$ cat src/rtl/dotp_pkg.sv
// dotp_pkg: shared types and constants for the sequential dot-product engine.
//   state_e     : FSM state encoding (IDLE, MUL, DONE)
//   acc_width() : result width 2*W + clog2(N), with N=1 contributing 0 bits
//   SEG_LUT     : active-low 7-segment glyphs, bit 6 = segment a ... bit 0 = g
package dotp_pkg;

  typedef enum logic [1:0] {
    IDLE = 2'd0,
    MUL  = 2'd1,
    DONE = 2'd2
  } state_e;

  // Width that holds the sum of N products of two W-bit values without overflow.
  function automatic int unsigned acc_width(input int unsigned w, input int unsigned n);
    return (n > 1) ? (2 * w + $clog2(n)) : (2 * w);
  endfunction

  localparam logic [6:0] SEG_LUT [16] = '{
    7'b0000001,  // 0
    7'b1001111,  // 1
    7'b0010010,  // 2
    7'b0000110,  // 3
    7'b1001100,  // 4
    7'b0100100,  // 5
    7'b0100000,  // 6
    7'b0001111,  // 7
    7'b0000000,  // 8
    7'b0000100,  // 9
    7'b0001000,  // A
    7'b1100000,  // b
    7'b0110001,  // C
    7'b1000010,  // d
    7'b0110000,  // E
    7'b0111000   // F
  };

endpackage

$ cat src/rtl/dotp_seq_seg7_decode.sv
// seg7_decode: combinational hex nibble to active-low 7-segment code.
//   nibble_i [3:0] : value to display
//   seg_c_o  [6:0] : segments a..g (bit 6 = a), low = lit
module seg7_decode
  import dotp_pkg::*;
(
  input  logic [3:0] nibble_i,
  output logic [6:0] seg_c_o
);

  assign seg_c_o = SEG_LUT[nibble_i];

endmodule

$ cat src/rtl/dotp_seq.sv
// dotp_seq: sequential unsigned dot product P = sum A[i]*B[i] over N pairs of
// W-bit operands, one shift-add step per cycle (N*W cycles per operation).
// Optional hex display output enabled by macro DOTP_HEX_EN.
//   clk, rst          : clock, synchronous active-high reset
//   in_valid/in_ready : operand handshake (a_in, b_in packed, pair i at [i*W +: W])
//   out_valid/out_ready : result handshake, result held while out_valid
//   result [ACC_W-1:0]  : accumulated dot product
//   busy              : high while iterating (MUL state)
//   hex [7*NDIG-1:0]  : (DOTP_HEX_EN only) active-low digits, LSD in low 7 bits
module dotp_seq
  import dotp_pkg::*;
#(
  parameter  int unsigned W     = 4,
  parameter  int unsigned N     = 2,
  localparam int unsigned ACC_W = acc_width(W, N)
`ifdef DOTP_HEX_EN
  ,
  localparam int unsigned NDIG  = (ACC_W + 3) / 4
`endif
) (
  input  logic               clk,
  input  logic               rst,
  input  logic               in_valid,
  output logic               in_ready,
  input  logic [N*W-1:0]     a_in,
  input  logic [N*W-1:0]     b_in,
  output logic               out_valid,
  input  logic               out_ready,
  output logic [ACC_W-1:0]   result,
  output logic               busy
`ifdef DOTP_HEX_EN
  ,
  output logic [7*NDIG-1:0]  hex
`endif
);

  localparam int unsigned K_W = $clog2(W);
  localparam int unsigned P_W = (N > 1) ? $clog2(N) : 1;

  state_e             state_q, state_d;
  logic [N*W-1:0]     a_q, a_d;
  logic [N*W-1:0]     b_q, b_d;
  logic [ACC_W-1:0]   acc_q, acc_d;
  logic [P_W-1:0]     p_q, p_d;
  logic [K_W-1:0]     k_q, k_d;
  logic               in_ready_q, in_ready_d;
  logic               out_valid_q, out_valid_d;
  logic               busy_q, busy_d;

  // Operand registers shift as they are consumed: the current pair always sits
  // in the low W bits of a_q, and the current multiplier bit in b_q[0].
  always_comb begin
    state_d = state_q;
    a_d     = a_q;
    b_d     = b_q;
    acc_d   = acc_q;
    p_d     = p_q;
    k_d     = k_q;

    unique case (state_q)
      IDLE: begin
        if (in_valid) begin
          a_d     = a_in;
          b_d     = b_in;
          acc_d   = '0;
          p_d     = '0;
          k_d     = '0;
          state_d = MUL;
        end
      end
      MUL: begin
        if (b_q[0]) begin
          acc_d = acc_q + (ACC_W'(a_q[W-1:0]) << k_q);
        end
        b_d = b_q >> 1;
        if (k_q == K_W'(W - 1)) begin
          k_d = '0;
          a_d = a_q >> W;
          if (p_q == P_W'(N - 1)) begin
            p_d     = '0;
            state_d = DONE;
          end else begin
            p_d = p_q + P_W'(1);
          end
        end else begin
          k_d = k_q + K_W'(1);
        end
      end
      DONE: begin
        if (out_ready) begin
          state_d = IDLE;
        end
      end
      default: state_d = IDLE;
    endcase

    // Status outputs are registered copies of the next state.
    in_ready_d  = (state_d == IDLE);
    out_valid_d = (state_d == DONE);
    busy_d      = (state_d == MUL);
  end

  // State and datapath registers.
  always_ff @(posedge clk) begin
    if (rst) begin
      state_q     <= IDLE;
      a_q         <= '0;
      b_q         <= '0;
      acc_q       <= '0;
      p_q         <= '0;
      k_q         <= '0;
      in_ready_q  <= 1'b1;
      out_valid_q <= 1'b0;
      busy_q      <= 1'b0;
    end else begin
      state_q     <= state_d;
      a_q         <= a_d;
      b_q         <= b_d;
      acc_q       <= acc_d;
      p_q         <= p_d;
      k_q         <= k_d;
      in_ready_q  <= in_ready_d;
      out_valid_q <= out_valid_d;
      busy_q      <= busy_d;
    end
  end

  assign in_ready  = in_ready_q;
  assign out_valid = out_valid_q;
  assign busy      = busy_q;
  assign result    = acc_q;

`ifdef DOTP_HEX_EN
  // Hex digits decoded directly from the result register.
  logic [4*NDIG-1:0] res_pad;
  assign res_pad = (4*NDIG)'(acc_q);

  for (genvar j = 0; j < NDIG; j++) begin : g_digit
    seg7_decode u_seg (
      .nibble_i (res_pad[4*j +: 4]),
      .seg_c_o  (hex[7*j +: 7])
    );
  end
`endif

endmodule

$ cat config.mk
export PLATFORM = ihp-sg13g2
export DESIGN_NAME = dotp_seq
export DESIGN_NICKNAME = d
export VERILOG_FILES = /design/src/rtl/dotp_pkg.sv /design/src/rtl/dotp_seq_seg7_decode.sv /design/src/rtl/dotp_seq.sv
export SDC_FILE = /design/constraint.sdc
export NUM_CORES = 1
export LEC_CHECK = 0
export BUFFER_PORTS_ARGS = -buffer_cell sg13g2_buf_2
export CORE_UTILIZATION = 25
export CTS_CLUSTER_SIZE = 5
export DETAILED_ROUTE_END_ITERATION = 10
export PLACE_DENSITY = 0.47
export SYNTH_ARGS = -nofsm -noshare
export SYNTH_HDL_FRONTEND = slang
export SYNTH_SLANG_ARGS = --single-unit
$ cat constraint.sdc
create_clock -name clk -period 1.9 [get_ports clk]
set_clock_uncertainty 0.15 [all_clocks]
set_input_delay 0.475 -clock clk [delete_from_list [all_inputs] [get_ports clk]]
set_output_delay 0.475 -clock clk [all_outputs]
set_load 0.02 [all_outputs]
==> summary.md, run 1 <==
| Metric | Value |
|---|---|
| Crit-path cells | `mux4_1 > a221oi_1 > o21ai_1 > a21o_1 > a21o_1 > and2_2 > a221oi_1 > nand4_1` |
| Portion of the post-synthesis area used by sequential elements | `0.416` |
| Final wirelength | `between 7000 and 8000 um` |
| Cell Count Post-Placement | `326` |
| Antenna violations before repair | `0` |
| N_diodes | `0` |
| Cell count after synthesis | `258` |
| Final period util | `0.938` |
| Post-route insts no fill | `336` |
| Post-Route Setup TNS | `0 ns` |
| Fin Hold WS | `0.159 ns` |
| Vias in the first global route | `around 2,100` |
| Kind of end point of the critical path | `flop` |
| Placeable Area | `14,100 um^2` |
| Largest stage delay, worst path | `0.33 ns` |
| Leftover overflow at the end of global routing | `0` |
| Total routing resource utilization after global routing | `0.0462` |
| Maximum fanout along the worst path | `8` |
| Post-CTS setup buffers | `0` |
| Number of max-fanout violations in the final report | `0` |
| Crit path time final | `1.78 ns` |
| Growth of design area from synthesis to finish | `18.2%` |
| Leakage power | `618 nW` |
| Max Transition Viols Final | `0` |
| Proportion of total power due to net switching | `0.198` |
| Power, Total | `approximately 1.5 mW` |
| Final count of hold timing violations | `0` |
| Cell area power density | `between 300 and 400 nW/um^2` |
| Avg Cell Area, Syn | `14.1 um^2` |
| Cell-internal power | `1.16 mW` |
| Clk buf depth | `2` |
| Slowest stage cell, crit path | `sg13g2_mux4_1` |
| RSZ-0062 raised after global routing | `no` |
| Count of unique library cells instantiated by Yosys | `32` |
| Mean number of vias per cell | `5.71` |
| Number of fill cells in the layout | `995` |
| Flop pwr share | `0.651` |
| Post-Route Utilization | `0.305` |
| Clk sink count | `31` |
| Arr. time, crit path | `1.72 ns` |
| Vias after detailed routing | `1,918` |
| Part of the total power dissipated in combinational logic | `0.110` |
| Detail Route Antenna Nets | `0` |
| Die Outline Area | `24,300 um^2` |
| Pin count of the biggest net entering global routing | `9` |
| Achievable clock frequency | `0.561 GHz` |
| Floorplan die height | `156 um` |
| Max-slew headroom | `0.865` |
| CTS clock-pin slew for the worst setup and hold paths | `0.05 ns` |
| Tapcells inserted | `0` |
| Worst hold-check path type | `flop to flop` |
| IR drop worst, VDD | `approximately 0.0034 V` |
| Outcome | `complete, no violations` |
| Post-DR wirelength/cell | `22.9 um` |
| Slew of the pin with the lowest slew margin | `0.339 ns` |
| Number of synthesis warnings | `1` |
| Most used DFF post-synth | `sg13g2_dfrbpq_1` |
| Number of synthesized register bits | `31` |
| Number of design rule violations left after detail routing | `0` |
| Maximum level of the CTS H-tree | `3` |
| Global-route wire length before repair | `12,500 um` |
| Synthesized area | `3650 um^2` |
| Final HPWL from detailed placement | `5910 um` |
| Required time of the critical path | `1.84 ns` |
| Initial DRT Pass Iterations | `4` |
| Worst-skew pair later-pin latency | `0.23 ns` |
| Ratio of cells with drive above 1 in the final layout | `0.134` |
| Number of violations of the max-capacitance limit | `0` |
| Die width | `about 160 um` |
| Critical path type | `flop to flop` |
| Number of placement rows | `31` |
| Total of buffers placed on input and output ports | `31` |
| Routability congestion estimate from global placement | `0.484` |
| Clock tree from TritonCTS | `built` |
| Number of gates resized after cts | `0` |
| Hold-fix buffers, CTS | `0` |
| Final net count | `357` |
| Starting density of the core | `0.258` |
| Root buffer cell | `sg13g2_buf_4` |
| Final count of negative-setup-slack endpoints | `0` |
| Number of ports placed on the die boundary | `32` |
| Clock network power share | `0.238` |
| CP Launch Type | `flop` |
| First DRT Iteration DRCs | `155` |
| NetSw | `287 uW` |
| Clock buffers created by TritonCTS | `9` |
[per-stage QoR]
step                worst slack (ns)  instance area [um^2]
floorplan                      0.269                  3870
global placement               0.185                  4170
detailed placement             0.131                  4170
CTS                            0.121                  4310
global route                 0.00851                  4310
finish                         0.118                  4310
[cell usage in the layout, fill, tap and decap left out, drive strengths merged]
| cell type | netlist | layout |
|---|---|---|
| tiehi | 1 | 31 |
| xor2 | 1 | 1 |
| a221oi | 7 | 7 |
| nor2b | 5 | 5 |
| o21ai | 21 | 21 |
| nand2b | 6 | 6 |
| and3 | 1 | 1 |
| or2 | 5 | 5 |
| nor4 | 4 | 4 |
| nand3b | 1 | 1 |
| nand3 | 8 | 8 |
| buf | 12 | 59 |
| or3 | 5 | 5 |
| and2 | 13 | 13 |
| xnor2 | 2 | 2 |
| a21oi | 21 | 21 |
| nor2 | 41 | 41 |
| nand4 | 3 | 3 |
| a22oi | 14 | 14 |
| dfrbpq | 31 | 31 |
| mux2 | 4 | 4 |
| inv | 11 | 12 |
| nand2 | 21 | 21 |
| mux4 | 1 | 1 |
| nor3 | 13 | 13 |
| a21o | 6 | 6 |
[synthesized netlist by cell type (2+ instances only)]
library cell / count / area (um^2)
sg13g2_nor2b_1: 5 / 45.4
sg13g2_a21o_1: 6 / 76.2
sg13g2_o21ai_1: 21 / 191
sg13g2_or2_1: 5 / 45.4
sg13g2_dfrbpq_1: 31 / 1520
sg13g2_mux2_1: 3 / 54.4
sg13g2_inv_1: 11 / 59.9
sg13g2_and2_1: 12 / 109
sg13g2_nand4_1: 3 / 32.7
sg13g2_nand2_1: 21 / 152
sg13g2_nor2_1: 39 / 283
sg13g2_or3_1: 5 / 63.5
sg13g2_a22oi_1: 14 / 152
sg13g2_nor4_1: 4 / 43.5
sg13g2_nor3_1: 12 / 109
sg13g2_nand3_1: 8 / 72.6
sg13g2_a21oi_1: 21 / 191
sg13g2_nand2b_1: 6 / 54.4
sg13g2_xnor2_1: 2 / 29.0
sg13g2_buf_2: 4 / 36.3
sg13g2_buf_1: 7 / 50.8
sg13g2_nor2_2: 2 / 21.8
sg13g2_a221oi_1: 7 / 102
[critical path, delay by kind of cell (launching register included)]
family,cells,cell delay [ns]
multiplexers,1,0.33
AO/OA/AOI/OAI,5,0.65
AND/OR/NAND/NOR,2,0.24
flip-flops,1,0.27
[sequential cells by signal, summed over array words and instances, names as in the netlist]
register and cells:
result 9, out_valid 1, in_ready 1, k_q 2
busy 1, a_q 8, b_q 8, p_q 1
[power by group through the flow]
| stage | sequential [mW] | clock, mW | combinational, mW |
|---|---|---|---|
| 2_1_floorplan | 0.953 | 0 | 0.109 |
| 5_1_grt | 0.949 | 0.395 | 0.184 |
| 4_1_cts | 0.946 | 0.363 | 0.161 |
| 3_3_place_gp | 0.957 | 0 | 0.160 |
| 6_report | 0.946 | 0.346 | 0.160 |
| 3_5_place_dp | 0.957 | 0 | 0.161 |
[final cells by class]
type | instances | area (um^2) | area share
tie cells | 31 | 225 | 0.0522
repair buffers | 50 | 419 | 0.0972
clock inverters | 1 | 5.44 | 0.00126
clock buffers | 9 | 131 | 0.0303
flip-flops and latches | 31 | 1520 | 0.352
inverters | 11 | 59.9 | 0.0139
multi-input cells | 203 | 1950 | 0.453
[worst paths after layout]
kind | from | end | slack [ns] | cells past startpoint
worst max-delay path | k_q[0] | result[7] | 0.12 | 8
worst min-delay path | a_q[7] | a_q[7] | 0.16 | 2
worst max register to register | k_q[0] | result[7] | 0.12 | 8
worst min register to register | a_q[7] | a_q[7] | 0.16 | 2
[metal layers]
metal	routed length [um]	share of wire	GRT usage
Metal2	3960	0.51	0.105
Metal3	3670	0.48	0.0817
Metal4	76	0.0099	0
Metal5	0	0	0
[logic make-up after synthesis]
group,Yosys count,share of synthesized area
flip-flops,31,0.416
XOR/XNOR,3,0.0119
multiplexers,5,0.0308
AND/OR/NAND/NOR,126,0.297
AO/OA/AOI/OAI,69,0.195
other,1,0.00199
buffers and inverters,23,0.0467
(Power assumes the default switching activity.)
==> run 2, diff against run 1 <==
--- a/config.mk
+++ b/config.mk
@@ -5,11 +5,13 @@
 export SDC_FILE = /design/constraint.sdc
 export NUM_CORES = 1
 export LEC_CHECK = 0
+export ABC_AREA = 1
 export BUFFER_PORTS_ARGS = -buffer_cell sg13g2_buf_2
 export CORE_UTILIZATION = 25
 export CTS_CLUSTER_SIZE = 5
 export DETAILED_ROUTE_END_ITERATION = 10
-export PLACE_DENSITY = 0.47
+export PLACE_DENSITY = 0.48
+export RECOVER_POWER = 100
 export SYNTH_ARGS = -nofsm -noshare
 export SYNTH_HDL_FRONTEND = slang
 export SYNTH_SLANG_ARGS = --single-unit
==> summary.md, run 2 <==
| Metric | Value |
|---|---|
| Initial DRT Pass Iterations | `4` |
| Detail Route Antenna Nets | `0` |
| Vias in the first global route | `1,644` |
| Mean number of vias per cell | `5.18` |
| Ratio of cells with drive above 1 in the final layout | `0.163` |
| Most used DFF post-synth | `sg13g2_dfrbpq_1` |
| Final count of hold timing violations | `0` |
| Slowest stage cell, crit path | `sg13g2_dfrbpq_1` |
| Total routing resource utilization after global routing | `0.0400` |
| Floorplan die height | `around 150 um` |
| Placeable Area | `about 12,000 um^2` |
| Antenna violations before repair | `0` |
| Number of stages on the worst setup path | `15` |
| Leakage power | `542 nW` |
| Leftover overflow at the end of global routing | `0` |
| Launching element of the worst setup path | `k_q[0]` |
| Cell count after synthesis | `about 210` |
| Avg Cell Area, Syn | `14.8 um^2` |
| Portion of the post-synthesis area used by sequential elements | `0.478` |
| Required time of the critical path | `1.86 ns` |
| Clk buf depth | `2` |
| Worst hold-check path type | `flop to flop` |
| Max Transition Viols Final | `0` |
| Clock tree from TritonCTS | `built` |
| Most numerous cell on the critical path | `sg13g2_nand2_2` |
| Outcome | `complete, no violations` |
| Max-slew headroom | `0.877` |
| Die Outline Area | `21,800 um^2` |
| RSZ-0062 raised after global routing | `no` |
| IR drop worst, VDD | `0.00256 V` |
| Global-route wire length before repair | `9540 um` |
| Number of placement rows | `29` |
| Number of violations of the max-capacitance limit | `0` |
| Number of instances on the worst hold path | `2` |
| Achievable clock frequency | `0.564 GHz` |
| Source of the worst register-to-register timing path | `k_q[0]` |
| FF-to-FF path depth | `15` |
| Slew of the pin with the lowest slew margin | `0.309 ns` |
| Number of flip-flops under the largest register name | `9` |
| Power, Total | `1.37 mW` |
| Final count of negative-setup-slack endpoints | `0` |
| Startpoint of the worst hold path | `a_q[5]` |
| Post-Route Setup TNS | `0 ns` |
| Number of synthesized register bits | `31` |
| Starting density of the core | `0.258` |
| Number of gates resized after cts | `0` |
| Crit-path cells | `buf_1 > o21ai_1 > o21ai_1 > xnor2_1 > nand2_2 > nand2_2 > nand2_2 > nand2_2 > nand2_2 > nand2_2 > nand2_2 > nand2_2 > nand4_1 > nand2_1 > nor2_2` |
| Clk sink count | `31` |
| Clock buffers created by TritonCTS | `9` |
| First DRT Iteration DRCs | `33` |
| CP Launch Type | `flop` |
| Number of ports placed on the die boundary | `32` |
| Number of max-fanout violations in the final report | `0` |
| Post-DR wirelength/cell | `20.2 um` |
| Maximum level of the CTS H-tree | `3` |
| CP Buf/Inv Count | `1` |
| Fin Hold WS | `0.154 ns` |
| Commonest cells after routing, fill and taps aside | `sg13g2_nand2_1 (31), sg13g2_dfrbpq_1 (31), sg13g2_tiehi (31)` |
| Maximum fanout along the worst path | `7` |
| Vias after detailed routing | `approximately 1,500` |
| Die width | `148 um` |
| Number of synthesis warnings | `1` |
| Cell area power density | `about 370 nW/um^2` |
| Hold-fix buffers, CTS | `0` |
| Largest stage delay, worst path | `0.27 ns` |
| Area leader, netlist | `sg13g2_dfrbpq_1` |
| Final net count | `310` |
| Crit path time final | `1.77 ns` |
| N_diodes | `0` |
| Final period util | `0.934` |
| Number of design rule violations left after detail routing | `0` |
| Count of unique library cells instantiated by Yosys | `26` |
| Top post-synthesis cells by area | `sg13g2_dfrbpq_1 (48%), sg13g2_o21ai_1 (7.1%), sg13g2_nand2_1 (7.1%)` |
| Synthesized area | `approximately 3200 um^2` |
| Critical path type | `flop to flop` |
| Growth of design area from synthesis to finish | `17.6%` |
| Pin count of the biggest net entering global routing | `9` |
| Routability congestion estimate from global placement | `roughly 0.5` |
| Root buffer cell | `sg13g2_buf_4` |
| Arr. time, crit path | `between 1.5 and 2 ns` |
| Total of buffers placed on input and output ports | `31` |
| Final wirelength | `between 5000 and 6000 um` |
| Synth top cells by count | `sg13g2_dfrbpq_1 (31), sg13g2_nand2_1 (31), sg13g2_o21ai_1 (25)` |
| Tapcells inserted | `0` |
| CTS clock-pin slew for the worst setup and hold paths | `approximately 0.040 ns` |
| Top cell type's share of synthesized area | `0.478` |
| Worst-skew pair later-pin latency | `0.22 ns` |
| Kind of end point of the critical path | `flop` |
| Final HPWL from detailed placement | `4630 um` |
| Top cell family by delay on the critical path | `simple AND/OR/NAND/NOR gates` |
| Post-CTS setup buffers | `0` |
run 2: final timing paths:
| kind | slack, ns | end |
|---|---|---|
| worst max-delay path | 0.13 | result[8] |
| worst min-delay path | 0.15 | a_q[5] |
| worst max register to register | 0.13 | result[8] |
| worst min register to register | 0.15 | a_q[5] |
run 2: cell type report:
type | instances | area (um^2)
fill | 871 | 8580
sequential | 31 | 1520
multi-input combinational | 152 | 1390
timing repair buffer | 41 | 330
tie | 31 | 225
inverter | 24 | 138
clock buffer | 9 | 131
clock inverter | 1 | 5.44
run 2: power breakdown:
part           switching, mW  internal, mW
sequential            0.0120         0.915
clock                  0.150         0.174
combinational         0.0759        0.0415
run 2: cell families after synthesis:
group	Yosys count	synth area share
other cells	1	0.00229
xor+xnor	4	0.0183
simple gates	92	0.245
flops	31	0.478
compound gates	56	0.174
buf+inv	30	0.0829
run 2: metal layers:
metal,wire length (um),track usage
Metal5,0,0
Metal4,97,0
Metal3,2780,0.0696
Metal2,2960,0.0928
run 2: worst register-to-register path: cells and delay by family, from the launching register on:
kind | cells | stage delay (ns)
AND/OR/NAND/NOR | 11 | 0.66
AO/OA/AOI/OAI | 2 | 0.30
flip-flops | 1 | 0.27
XOR/XNOR | 1 | 0.15
buffers and inverters | 1 | 0.14
run 2: stage by stage:
step | std cells | instance area [um^2] | worst slack [ns] | utilization
2_1_floorplan | 244 | 3390 | 0.359 | -
3_3_place_gp | 279 | 3630 | 0.208 | 0.295
3_5_place_dp | 279 | 3630 | 0.153 | 0.295
4_1_cts | 289 | 3760 | 0.139 | 0.306
5_1_grt | 289 | 3730 | 0.00522 | 0.303
6_report | 289 | 3730 | 0.126 | 0.303
==> run 3, diff against run 2 <==
--- a/config.mk
+++ b/config.mk
@@ -11,7 +11,7 @@
 export CTS_CLUSTER_SIZE = 5
 export DETAILED_ROUTE_END_ITERATION = 10
 export PLACE_DENSITY = 0.48
-export RECOVER_POWER = 100
+export RECOVER_POWER = 50
 export SYNTH_ARGS = -nofsm -noshare
 export SYNTH_HDL_FRONTEND = slang
 export SYNTH_SLANG_ARGS = --single-unit
==> summary.md, run 3 (synthesis results as in run 2) <==
| Metric | Value |
|---|---|
| Final HPWL from detailed placement | `between 4000 and 5000 um` |
| Die width | `148 um` |
| Mean number of vias per cell | `a little over 5` |
| First DRT Iteration DRCs | `34` |
| Starting density of the core | `0.258` |
| Max-slew headroom | `0.883` |
| Post-place setup slack | `approximately 0.15 ns` |
| Metal3 WL | `roughly 2800 um` |
| Vias in the first global route | `1,644` |
| Slowest stage cell, crit path | `sg13g2_dfrbpq_1` |
| Placeable Area | `approximately 12,000 um^2` |
| Number of flip-flops under the largest register name | `9` |
| Max Transition Viols Final | `0` |
| Number of ports placed on the die boundary | `32` |
| Crit path time final | `1.77 ns` |
| Worst-skew pair later-pin latency | `0.22 ns` |
| Post-Route Utilization | `0.304` |
| Critical path type | `flop to flop` |
| Tapcells inserted | `0` |
| CP Launch Type | `flop` |
| Post-CTS setup buffers | `0` |
| Total routing resource utilization after global routing | `0.0400` |
| Maximum fanout along the worst path | `7` |
| Clk buf depth | `2` |
| Number of gates resized after cts | `0` |
| Final count of hold timing violations | `0` |
| CTS clock-pin slew for the worst setup and hold paths | `0.04 ns` |
| Routed wire length on Metal4 | `approximately 68 um` |
| Root buffer cell | `sg13g2_buf_4` |
| Ratio of cells with drive above 1 in the final layout | `0.170` |
| Part of the total power dissipated in combinational logic | `0.087` |
| RSZ-0062 raised after global routing | `no` |
| Leftover overflow at the end of global routing | `0` |
| Growth of design area from synthesis to finish | `17.8%` |
| Number of design rule violations left after detail routing | `0` |
| Initial DRT Pass Iterations | `4` |
| NetSw | `239 uW` |
| Clock buffers created by TritonCTS | `9` |
| Clk sink count | `31` |
| Pin count of the biggest net entering global routing | `9` |
| Final worst setup slack | `between 0.1 and 0.15 ns` |
| N_diodes | `0` |
| Required time of the critical path | `approximately 1.9 ns` |
| Die Outline Area | `21,800 um^2` |
| Worst hold-check path type | `flop to flop` |
| Cell area power density | `between 300 and 400 nW/um^2` |
| Commonest cells after routing, fill and taps aside | `sg13g2_nand2_1 (31), sg13g2_dfrbpq_1 (31), sg13g2_tiehi (31)` |
| Proportion of total power due to net switching | `0.174` |
| Wire length the detailed router placed on Metal2 | `about 3000 um` |
| Post-route insts no fill | `289` |
| Routability congestion estimate from global placement | `0.510` |
| Number of placement rows | `29` |
| Post-DR wirelength/cell | `20.2 um` |
| Slew of the pin with the lowest slew margin | `0.293 ns` |
| Final count of negative-setup-slack endpoints | `0` |
| Outcome | `complete, no violations` |
| Maximum level of the CTS H-tree | `3` |
| Flop pwr share | `0.676` |
| Arr. time, crit path | `1.73 ns` |
| Detail Route Antenna Nets | `0` |
| Power, Total | `around 1.4 mW` |
| Cell Count Post-Placement | `279` |
| Cell-internal power | `1.13 mW` |
| Largest stage delay, worst path | `around 0.27 ns` |
| FF-to-FF path depth | `15` |
| Final period util | `0.933` |
| Post-Route Setup TNS | `0 ns` |
| Vias after detailed routing | `1,497` |
| Antenna violations before repair | `0` |
| Crit-path cells | `buf_1 > o21ai_1 > o21ai_1 > xnor2_1 > nand2_2 > nand2_2 > nand2_2 > nand2_2 > nand2_2 > nand2_2 > nand2_2 > nand2_2 > nand4_1 > nand2_1 > nor2_2` |
| Hold-fix buffers, CTS | `0` |
| Number of violations of the max-capacitance limit | `0` |
| Most numerous cell on the critical path | `sg13g2_nand2_2` |
| Clock network power share | `0.237` |
| Leakage power | `542 nW` |
| Achievable clock frequency | `between 0.5 and 0.6 GHz` |
| Kind of end point of the critical path | `flop` |
| Number of instances on the worst hold path | `2` |
| Total of buffers placed on input and output ports | `31` |
| Final wirelength | `5840 um` |
| Final net count | `310` |
| IR drop worst, VDD | `0.00256 V` |
| Clock tree from TritonCTS | `built` |
| Global-route wire length before repair | `9540 um` |
| Floorplan die height | `around 150 um` |
| Number of max-fanout violations in the final report | `0` |
==> run 3: cell types whose count changed in the layout (fill, tap and decap cells not counted) <==
cell,before,now
sg13g2_inv_1,23,22
sg13g2_inv_4,1,2
sg13g2_buf_2,18,19
sg13g2_buf_1,23,22
==> run 3: worst max-delay path: cells and delay by family (launching register included) <==
| family | cells | cell delay, ns |
|---|---|---|
| simple gates | 11 | 0.66 |
| xor+xnor | 1 | 0.15 |
| flops | 1 | 0.27 |
| buf+inv | 1 | 0.14 |
| compound gates | 2 | 0.30 |
==> run 3: path summary, 6_finish.rpt <==
path,end,start,slack [ns]
max,result[8],k_q[0],0.13
min,a_q[5],a_q[5],0.15
max reg2reg,result[8],k_q[0],0.13
min reg2reg,a_q[5],a_q[5],0.15
==> run 3: cell type report <==
cell class                      instances  area [um^2]
Clock buffer                            9          131
Clock inverter                          1         5.44
Fill cell                             870         8570
Inverter                               24          143
Multi-Input combinational cell        152         1390
Sequential cell                        31         1520
Tie cell                               31          225
Timing Repair Buffer                   41          332
==> run 3: power groups by stage <==
stage | combinational, mW | sequential [mW] | clock, mW
floorplan | 0.0894 | 0.934 | 0
global placement | 0.120 | 0.937 | 0
detailed placement | 0.121 | 0.936 | 0
CTS | 0.121 | 0.927 | 0.345
global route | 0.138 | 0.928 | 0.375
finish | 0.119 | 0.927 | 0.325
==> run 3: per-layer routing <==
layer,track usage,share of wire,vias to the layer above
Metal5,0,0,-
Metal4,0,0.012,0
Metal3,0.0696,0.47,14
Metal2,0.0928,0.51,632
Metal1,-,-,851
==> run 3: through the flow <==
step           hold slack, ns  area (um^2)
2_1_floorplan           0.126         3390
3_3_place_gp            0.146         3630
3_5_place_dp            0.145         3630
4_1_cts                 0.159         3760
5_1_grt                 0.171         3740
6_report                0.154         3740
